$ cat src/rtl/mux_arb_n.sv
// N-channel valid/ready multiplexer with a registered output stage.
// Channel choice is either a fixed select or round-robin arbitration.
module mux_arb_n #(
    parameter int unsigned BIT_WIDTH = 32,
    parameter int unsigned NUM_IN    = 4,
    parameter int unsigned BIT_SEL   = 2
) (
    input  logic                          clk,
    input  logic                          reset,
    input  logic                          mode,
    input  logic [BIT_SEL-1:0]            sel,
    input  logic [NUM_IN*BIT_WIDTH-1:0]   Mux_in,
    input  logic [NUM_IN-1:0]             in_valid,
    output logic [NUM_IN-1:0]             in_ready,
    output logic [BIT_WIDTH-1:0]          Mux_out,
    output logic                          out_valid,
    input  logic                          out_ready,
    output logic [BIT_SEL-1:0]            out_chan
);

    localparam logic [BIT_SEL-1:0] PTR_RESET = BIT_SEL'(NUM_IN - 1);

    logic [BIT_WIDTH-1:0] chan_data [NUM_IN];
    logic [BIT_SEL-1:0]   rr_ptr;
    logic [BIT_SEL-1:0]   rr_idx;
    logic [BIT_SEL-1:0]   rr_probe;
    logic                 rr_found;
    logic [BIT_SEL-1:0]   fix_idx;
    logic [BIT_SEL-1:0]   cand;
    logic                 cand_valid;
    logic                 load_en;
    logic                 grant;

    // Unpack the flat input bus into per-channel words.
    for (genvar g = 0; g < NUM_IN; g++) begin : g_unpack
        assign chan_data[g] = Mux_in[g*BIT_WIDTH +: BIT_WIDTH];
    end

    // Round-robin search starts just after the last granted channel.
    always_comb begin
        rr_found = 1'b0;
        rr_idx   = '0;
        rr_probe = '0;
        for (int unsigned k = 1; k <= NUM_IN; k++) begin
            rr_probe = BIT_SEL'((32'(rr_ptr) + k) % NUM_IN);
            if (!rr_found && in_valid[rr_probe]) begin
                rr_found = 1'b1;
                rr_idx   = rr_probe;
            end
        end
    end

    // Out-of-range select falls back to channel 0.
    always_comb begin
        fix_idx = '0;
        if (32'(sel) < NUM_IN) begin
            fix_idx = sel;
        end
    end

    always_comb begin
        cand       = fix_idx;
        cand_valid = in_valid[fix_idx];
        if (mode) begin
            cand       = rr_idx;
            cand_valid = rr_found;
        end
    end

    assign load_en  = !out_valid || out_ready;
    assign grant    = load_en && cand_valid && !reset;
    assign in_ready = grant ? (NUM_IN'(1) << cand) : '0;

    // Output register; an input transfer wins over a plain drain.
    always_ff @(posedge clk or posedge reset) begin
        if (reset) begin
            out_valid <= 1'b0;
            Mux_out   <= '0;
            out_chan  <= '0;
            rr_ptr    <= PTR_RESET;
        end else begin
            if (grant) begin
                out_valid <= 1'b1;
                Mux_out   <= chan_data[cand];
                out_chan  <= cand;
                if (mode) begin
                    rr_ptr <= cand;
                end
            end else if (out_valid && out_ready) begin
                out_valid <= 1'b0;
            end
        end
    end

endmodule

$ cat config.mk
export PLATFORM = asap7
export DESIGN_NAME = mux_arb_n
export DESIGN_NICKNAME = d
export VERILOG_FILES = /design/src/rtl/mux_arb_n.sv
export SDC_FILE = /design/constraint.sdc
export NUM_CORES = 1
export LEC_CHECK = 0
export BUFFER_PORTS_ARGS = -buffer_cell BUFx2_ASAP7_75t_R
export CAP_MARGIN = 5
export CORE_UTILIZATION = 29
export CORNER = WC
export CTS_BUF_LIST = BUFx8_ASAP7_75t_R
export CTS_CLUSTER_SIZE = 14
export DETAILED_ROUTE_END_ITERATION = 8
export PLACE_DENSITY = 0.54
export SKIP_CTS_REPAIR_TIMING = 1
export SYNTH_ARGS = -nofsm -noshare
export SYNTH_HDL_FRONTEND = slang
export SYNTH_SLANG_ARGS = --single-unit
$ cat constraint.sdc
# times in ps, capacitances in fF
create_clock -name clk -period 678 [get_ports clk]
set_input_delay 67.8 -clock clk [delete_from_list [all_inputs] [get_ports clk]]
set_output_delay 67.8 -clock clk [all_outputs]
set_load 2 [all_outputs]
==> results of run 1 <==
per-layer routing:
layer	up-vias	wire [um]
M1	1703	-
M2	2426	512
M3	315	678
M4	127	125
M5	0	142
M6	0	0
M7	-	0
critical path: stages (launching register included):
cell and delay, ps:
DFFASRHQNx1 142, NOR2x1 37, AO211x2 44, OA22x2 80, OAI21x1 49, BUFx6f 48
INVx1 21, AND2x2 31, BUFx2 31
final cells by class:
type,count,area (um2),share of cell area
clock buffer,6,1.050,0.01714
tie,37,1.618,0.02642
inverter,46,2.041,0.03333
multi-input combinational,245,25.91,0.4230
tap,92,2.683,0.04380
timing repair buffer,188,13.81,0.2254
clock inverter,2,0.1166,0.001904
sequential,37,14.03,0.2290
power by group:
part	total [mW]	leakage [nW]	switching, mW	internal (mW)
Sequential	0.0848	85.3	0.0145	0.0702
Clock	0.0420	21.2	0.0178	0.0242
Combinational	0.139	479	0.0660	0.0730
flip-flops by register name, indices dropped and copies added (netlist names):
register / flops
Mux_out: 32
out_valid: 1
out_chan: 2
rr_ptr: 2
cells by family (layout without fill, tap and decap cells):
family | count (synthesis) | count (layout) | share of synthesized area
simple gates | 60 | 60 | 0.1169
buf+inv | 89 | 242 | 0.1240
other cells | 1 | 37 | 0.0009585
flops | 37 | 37 | 0.3073
compound gates | 185 | 185 | 0.4508
cell usage after synthesis, types with 2 or more instances:
master,instances,area share
AO21x1,71,0.14
OA211x2,67,0.17
INVx1,46,0.044
DFFASRHQNx1,37,0.31
NOR2x1,37,0.071
AO221x1,32,0.10
BUFx2,32,0.051
BUFx6f,6,0.019
NAND2x1,6,0.012
BUFx3,5,0.0096
OA21x2,5,0.011
AND2x2,4,0.0077
OR3x1,4,0.0077
AOI21x1,3,0.0077
OR2x2,3,0.0058
OR4x1,3,0.0067
AND4x1,2,0.0045
OAI21x1,2,0.0051
final timing paths:
kind | depth (start not counted) | to
min in group asynchronous | 2 | Mux_out[4]$_DFFE_PP0P_
worst min register to register | 1 | out_valid$_DFFE_PP0P_
worst min-delay path | 2 | out_valid$_DFFE_PP0P_
worst max register to register | 7 | Mux_out[26]$_DFFE_PP0P_
max in group asynchronous | 3 | Mux_out[16]$_DFFE_PP0P_
worst max-delay path | 8 | in_ready[3]
cell usage in the layout, fill, tap and decap left out, types with 6 or more instances in the layout:
cell	Yosys	final
BUFx2	32	185
AO21x1	71	71
OA211x2	67	67
INVx1	46	45
DFFASRHQNx1	37	37
TIEHIx1	1	37
NOR2x1	37	37
AO221x1	32	32
NAND2x1	6	6
BUFx8	0	6
==> metrics, run 1 <==
status=finished, final reports clean; Syn Area/Cell=0.1227 um2; final hold violation count=0; PnR worst setup slack=52.72 ps; DRT iter0 DRCs=around 180; Setup Viol. Count Final=0; Post-DP Area=roughly 60 um2; Slew @ Worst Pin=262.7 ps; Seq/Total Area, Yosys=0.3073; reg2reg start=rr_ptr[1]$_DFFE_PP1P_; DP HPWL=approximately 1.1 mm; final hold slack=~14 ps; Non-Filler Instances=roughly 650; Post-Place Setup Slack=around 110 ps; CTS Root Cell=BUFx8; final-stage net count=698; Sum Neg Setup Slack=0 ps; fraction of layout cells with a size suffix above 1=0.4991; CP Launch Type=flip-flop; Tmin final=625.3 ps; CP arrival=557 ps; crit share post-route=0.9222; grt total ovfl=0; total of max-cap violations=0; CTS buffer count=5; routed vias=4571; die extent in x=between 10 and 15 um; I/O pin count=approximately 180; RePlAce Congestion=roughly 0.55; Yosys cell types=25; Die Ht=14.54 um; H-tree depth=2; Core Rows=46; largest net degree at the start of global routing=56; Leak=585.4 nW; vias per cell=~7; Worst Path Required=a little over 600 ps; #FFs+latches synth=37; yosys warns=1; # diodes=0; Buffers on Ports=around 180; HP Start=out_ready; cells after synthesis=between 300 and 400; core region area=roughly 150 um2; Routed WL=around 1.5 mm; layer with the highest usage=M2; wire per inst=~2.2 um; commonest register cell after synthesis=DFFASRHQNx1; Clock Latency Late Sink=approximately 67 ps; Residual DRC=0; RSZ-0062 raised after global routing=false; Critical Path Sink Type=primary output; routing usage on M4=0.02516; placed cells=~650; CTS tree=built; clk slew on worst S/H paths=around 22 ps; Setup Skew=between 3 and 4 ps; all-layer global routing usage=0.08185; initial core utilization=0.2946; synthesized cell area=45.64 um2; worst-case clock buffer depth=2; final core occ=0.3954; Max VDD drop=slightly above 0.9 mV; M2 Use GR=0.1652; via count of the first global-routing pass=about 4400; worst hold path class=in2reg; ys async rst share=1.000; DRT Pass-1 Iters=4; die area=211.5 um2; final slew viol count=0; total power=between 0.2 and 0.3 mW; first-pass GRT wire length=2.211 mm; R2R Setup Slk=~110 ps; fillers=around 860; PwrDens=4346 nW/um2; Fmax=roughly 1600 MHz; finished layout cell area=about 61 um2; CTS Sinks=37; Syn-to-layout area delta=34.22%; Crit Path Max Fanout=28; Worst Setup SP=rr_ptr[1]$_DFFE_PP1P_; CP Class=reg2out; Slew HR=0.1792; M3 Use GR=0.1599; antenna-violating nets left=0
No activity file was read; power rests on OpenSTA's default activity.
==> run 2: changes to the inputs <==
Settings changed: PLACE_DENSITY 0.54 to not set.
==> run 2 against run 1 <==
Against the previous run:
- via count increased by 0.35%
- cell area decreased by 0.26%
- worst hold slack got worse by 0.73 ps
- power decreased by 0.52%
- sequential cell count unchanged
- maximum frequency increased by 1.4%
- critical path type unchanged
- largest cell class unchanged
- largest power group unchanged
==> metrics, run 2 (same netlist as run 1, synthesis figures left out) <==
switching share of power=0.3778 (+0.008628); die extent in x=14.54 um (unchanged); Worst R2R Path Depth=7 (unchanged); combinational share of power=0.530 (+0.006); I/O pin count=177 (unchanged); Routed WL=1.468 mm (+0.69%); Slew @ Worst Pin=271.6 ps (+8.960 ps); Critical Path Sink Type=primary output; final slew viol count=0 (unchanged); leading cell type in the layout, fill and taps excluded=BUFx2; crit-path cells=NAND2x1 > NOR2x1 > AO21x1 > OR4x1 > AND3x2 > AND2x2 > BUFx2; DRT iter0 DRCs=138 (-24%); Reg with most FFs=Mux_out; worst hold path class=in2reg; Largest register FFs=32 (unchanged); area of the multi-input gates=25.91 um2 (unchanged); # diodes=0 (unchanged); Sum Neg Setup Slack=0 ps (unchanged); total power=0.2648 mW (-0.52%); CTS buffer count=5 (unchanged); fillers=816 (-4.6%); PnR worst setup slack=61.51 ps (+8.793 ps); die area=211.5 um2 (unchanged); vias per cell=7.025 (+0.35%); most frequent cells in the layout=BUFx2 (186), AO21x1 (71), OA211x2 (67), INVx1 (44); CTS Sinks=37 (unchanged); Crit path max-delay family=simple AND/OR/NAND/NOR gates; final hold violation count=0 (unchanged); Syn-to-layout area delta=33.87%; DP HPWL=1.081 mm (-2.4%); storage element area=14.03 um2 (unchanged); Regs by FF count=Mux_out (32), out_chan (2), rr_ptr (2); DRT Pass-1 Iters=4 (unchanged); final-stage net count=698 (unchanged); CP arrival=549 ps (-9 ps); Crit Reg-Reg Endpoint=Mux_out[19]$_DFFE_PP0P_; largest net degree at the start of global routing=66 (+18%); Max VDD drop=1.109 mV (+19%); total of max-cap violations=0 (unchanged); Setup Skew=3.169 ps (+0.09351 ps); Sequential Power Share=0.320 (about the same); Slew HR=0.1512 (-0.02800); RSZ-0062 raised after global routing=false; initial core utilization=0.2946 (unchanged); Tmin final=616.5 ps (-8.793 ps); CTS Root Cell=BUFx8; clk slew on worst S/H paths=23 ps (about the same); Core Rows=46 (unchanged); grt total ovfl=0 (unchanged); Leak=581.4 nW (-0.68%); CP Launch Type=flip-flop; routed vias=4587 (+0.35%); crit share post-route=0.9093 (-0.01297); sw power=0.1001 mW (+1.8%); Worst Path Required=610 ps (about the same); fraction of layout cells with a size suffix above 1=0.5009 (+0.001783); M2 wire length=517 um (+0.98%); M4 Routed Length=131 um (+4.8%); Crit Path Max Fanout=22 (-21%); HP Start=out_ready; antenna-violating nets left=0 (unchanged); worst-case clock buffer depth=2 (unchanged); max incr delay on CP=138 ps (-5 ps); Fmax=1622 MHz (+1.4%); Setup Viol. Count Final=0 (unchanged); worst path bufs/invs=1 (-2); placed cells=645 (unchanged); Residual DRC=0 (unchanged); RePlAce Congestion=0.5728 (+4.8%); Non-Filler Instances=653 (unchanged); core region area=154.9 um2 (unchanged); all-layer global routing usage=0.08263 (+0.0007850); reg2reg start=rr_ptr[1]$_DFFE_PP1P_; number of cells on the critical path=7 (-1); R2R Setup Slk=70 ps (-39 ps); crit path to=in_ready[2]; Die Ht=14.54 um (unchanged); Buffers on Ports=176 (unchanged); M3 WL post-DR=692 um (+2.1%); Post-Place Setup Slack=86.40 ps (-23.76 ps); P_int=0.1642 mW (-1.9%); Slowest-stage cell, CP=DFFASRHQNx1; Worst Setup SP=rr_ptr[0]$_DFFE_PP1P_; H-tree depth=2 (unchanged); wire per inst=2.248 um (+0.69%); via count of the first global-routing pass=4584 (+3.1%); Clock power frac=0.150 (-0.008); first-pass GRT wire length=2.232 mm (+0.95%); CTS tree=built; status=finished, final reports clean; CP Class=reg2out; Clock Latency Late Sink=68 ps (about the same); PwrDens=4335 nW/um2 (-0.26%)
==> run 2: cell count changes in the layout (fill, tap and decap cells not counted), sizes merged <==
cell	change
BUF	-1
INV	+1
==> run 2: layer usage <==
layer | share of wire | GRT usage | vias up
M1 | - | - | 1703
M2 | 0.35 | 0.1711 | 2406
M3 | 0.47 | 0.1659 | 359
M4 | 0.089 | 0.02272 | 119
M5 | 0.086 | 0.04366 | 0
M6 | 0 | 0 | 0
M7 | 0 | 0 | -
==> run 2: stage by stage <==
step           hold slack, ps  utilization  area (um2)
3_3_place_gp            87.93       0.3874       60.01
2_1_floorplan           60.18            -       47.21
6_report                13.36       0.3943       61.09
4_1_cts                 11.56       0.3943       61.09
3_5_place_dp            89.73       0.3874       60.01
5_1_grt                 10.92       0.3943       61.09
==> run 2: worst min path at each step <==
| stage | cells past startpoint | slack (ps) | end |
|---|---|---|---|
| after floorplan | 1 | 60 | out_valid$_DFFE_PP0P_ |
| after global routing | 2 | 11 | out_valid$_DFFE_PP0P_ |
| after global placement | 1 | 88 | out_valid$_DFFE_PP0P_ |
| after CTS | 2 | 12 | out_valid$_DFFE_PP0P_ |
| final | 2 | 13 | out_valid$_DFFE_PP0P_ |
| after detailed placement | 2 | 90 | out_valid$_DFFE_PP0P_ |
==> run 2: power groups by stage <==
stage          registers, mW  logic [mW]  clock network [mW]
3_5_place_dp          0.0856       0.140                   0
2_1_floorplan         0.0815       0.107                   0
6_report              0.0847       0.140              0.0397
5_1_grt               0.0860       0.148              0.0424
4_1_cts               0.0848       0.141              0.0408
3_3_place_gp          0.0855       0.140                   0
==> run 2: cell type report <==
class	instances	area share
tie	37	0.02649
inverter	46	0.03341
tap	92	0.04391
clock inverter	3	0.003341
sequential	37	0.2296
timing repair buffer	188	0.2248
multi-input combinational	245	0.4241
clock buffer	5	0.01432
==> run 2: worst reg2reg max path: stages, from the launching register on <==
cell and delay, ps:
DFFASRHQNx1 142, NOR2x1 53, AO211x2 42, OA22x2 44
BUFx2 112, OA211x2 120, AO21x1 37, AO221x1 50
==> run 3: changes to the inputs <==
Settings changed: CORE_MARGIN set to 1, MAX_ROUTING_LAYER set to M5.
==> run 3 against run 2 <==
Against the previous run:
- non-clock buffer count stayed put
- cell area up 0.38%
- sequential cell count is the same
- setup slack lost 0.56 ps
- worst hold slack better by 1.6 ps
- sequential power hardly changed
- largest cell class unchanged
- highest routed layer unchanged
==> metrics, run 3 (same netlist as run 1, synthesis figures left out) <==
status=finished, final reports clean; worst-case clock buffer depth=2 (unchanged); CP Class=reg2out; DRT Pass-1 Iters=4 (unchanged); final slew viol count=0 (unchanged); Worst Path Required=610 ps (about the same); Leak=586.7 nW (+0.91%); fraction of layout cells with a size suffix above 1=0.5009 (unchanged); crit share post-route=0.9101 (about the same); Worst Setup SP=rr_ptr[0]$_DFFE_PP1P_; Syn-to-layout area delta=34.38%; Max VDD drop=1.185 mV (+6.9%); reg2reg start=rr_ptr[1]$_DFFE_PP1P_; Die Ht=14.54 um (unchanged); antenna-violating nets left=0 (unchanged); die extent in x=14.54 um (unchanged); routing usage on M4=0.02047 (-0.002254); Routed WL=1.434 mm (-2.3%); clk slew on worst S/H paths=22 ps (about the same); M2 Use GR=0.1758 (+0.004689); Regs by FF count=Mux_out (32), out_chan (2), rr_ptr (2); M3 Use GR=0.1557 (-0.01024); Slew @ Worst Pin=265.2 ps (-6.426 ps); HP Start=out_ready; layer with the highest usage=M2; Crit path max-delay family=simple AND/OR/NAND/NOR gates; Residual DRC=0 (unchanged); first-pass GRT wire length=2.181 mm (-2.3%); die area=211.5 um2 (unchanged); Slew HR=0.1712 (+0.02008); final hold violation count=0 (unchanged); Non-Filler Instances=653 (unchanged); Largest register FFs=32 (unchanged); Fmax=1621 MHz (about the same); RePlAce Congestion=0.6034 (+5.3%); all-layer global routing usage=0.1044 (+0.02181); initial core utilization=0.2946 (unchanged); final core occ=0.3958 (+0.001506); DRT iter0 DRCs=165 (+20%); vias per cell=7.083 (+0.83%); Sum Neg Setup Slack=0 ps (unchanged); CTS Sinks=37 (unchanged); PnR worst setup slack=60.95 ps (-0.5595 ps); CP arrival=549 ps (about the same); Post-Place Setup Slack=91.25 ps (+4.847 ps); via count of the first global-routing pass=4348 (-5.1%); max incr delay on CP=139 ps (about the same); total power=0.2695 mW (+1.8%); Clock Latency Late Sink=67 ps (about the same); final hold slack=14.96 ps (+1.607 ps); Post-DP Area=60.04 um2 (about the same); Buffers on Ports=176 (unchanged); Setup Viol. Count Final=0 (unchanged); CTS buffer count=5 (unchanged); Reg with most FFs=Mux_out; routed vias=4625 (+0.83%); wire per inst=2.196 um (-2.3%); CP Launch Type=flip-flop; Critical Path Sink Type=primary output; worst path bufs/invs=1 (unchanged); Setup Skew=3.147 ps (-0.02123 ps); PwrDens=4395 nW/um2 (+1.4%); core region area=154.9 um2 (unchanged); RSZ-0062 raised after global routing=false; Crit Path Max Fanout=19 (-14%); H-tree depth=2 (unchanged); most frequent cells in the layout=BUFx2 (186), AO21x1 (71), OA211x2 (67), INVx1 (44); leading cell type in the layout, fill and taps excluded=BUFx2; # diodes=0 (unchanged); I/O pin count=177 (unchanged); Slowest-stage cell, CP=DFFASRHQNx1; final-stage net count=698 (unchanged); CTS Root Cell=BUFx8; worst hold path class=in2reg; finished layout cell area=61.32 um2 (+0.38%); grt total ovfl=0 (unchanged); largest net degree at the start of global routing=66 (unchanged); total of max-cap violations=0 (unchanged); DP HPWL=1.062 mm (-1.8%); CTS tree=built; Core Rows=46 (unchanged); placed cells=645 (unchanged); Tmin final=617.0 ps (+0.5595 ps); crit-path cells=NAND2x1 > NOR2x1 > AO21x1 > OR4x1 > AND3x2 > AND2x2 > BUFx2
-- run 3: cell count changes in the layout (fill, tap and decap cells not counted), sizes merged --
cell and change:
BUF +2, INV -2
-- run 3: path summary, 6_finish.rpt --
| check | cells past startpoint | endpoint | slack [ps] |
|---|---|---|---|
| setup / recovery | 7 | in_ready[2] | 61 |
| hold / removal | 2 | out_valid$_DFFE_PP0P_ | 15 |
| setup reg to reg | 7 | Mux_out[20]$_DFFE_PP0P_ | 77 |
| hold reg to reg | 1 | out_valid$_DFFE_PP0P_ | 91 |
| max in group asynchronous | 3 | rr_ptr[1]$_DFFE_PP1P_ | 454 |
| min in group asynchronous | 2 | Mux_out[25]$_DFFE_PP0P_ | 28 |
-- run 3: area by class of cell --
| cell class | count | area [um2] |
|---|---|---|
| clock buffers | 7 | 1.225 |
| tie cells | 37 | 1.618 |
| flip-flops and latches | 37 | 14.03 |
| well taps | 92 | 2.683 |
| inverters | 46 | 2.041 |
| clock inverters | 1 | 0.05832 |
| multi-input cells | 245 | 25.91 |
| fillers | 797 | 93.60 |
| repair buffers | 188 | 13.76 |
-- run 3: report_power, final --
| part | total, mW | internal (mW) | leakage, nW | switching (mW) |
|---|---|---|---|---|
| Combinational | 0.140 | 0.0732 | 478 | 0.0663 |
| Clock | 0.0449 | 0.0276 | 23.8 | 0.0173 |
| Sequential | 0.0847 | 0.0702 | 85.3 | 0.0143 |
| Total | 0.270 | 0.171 | 587 | 0.0979 |
-- run 3: routing by layer --
layer,routed length [um],part of all wire
M2,502,0.35
M3,673,0.47
M4,145,0.10
M5,112,0.078
M6,0,0
M7,0,0
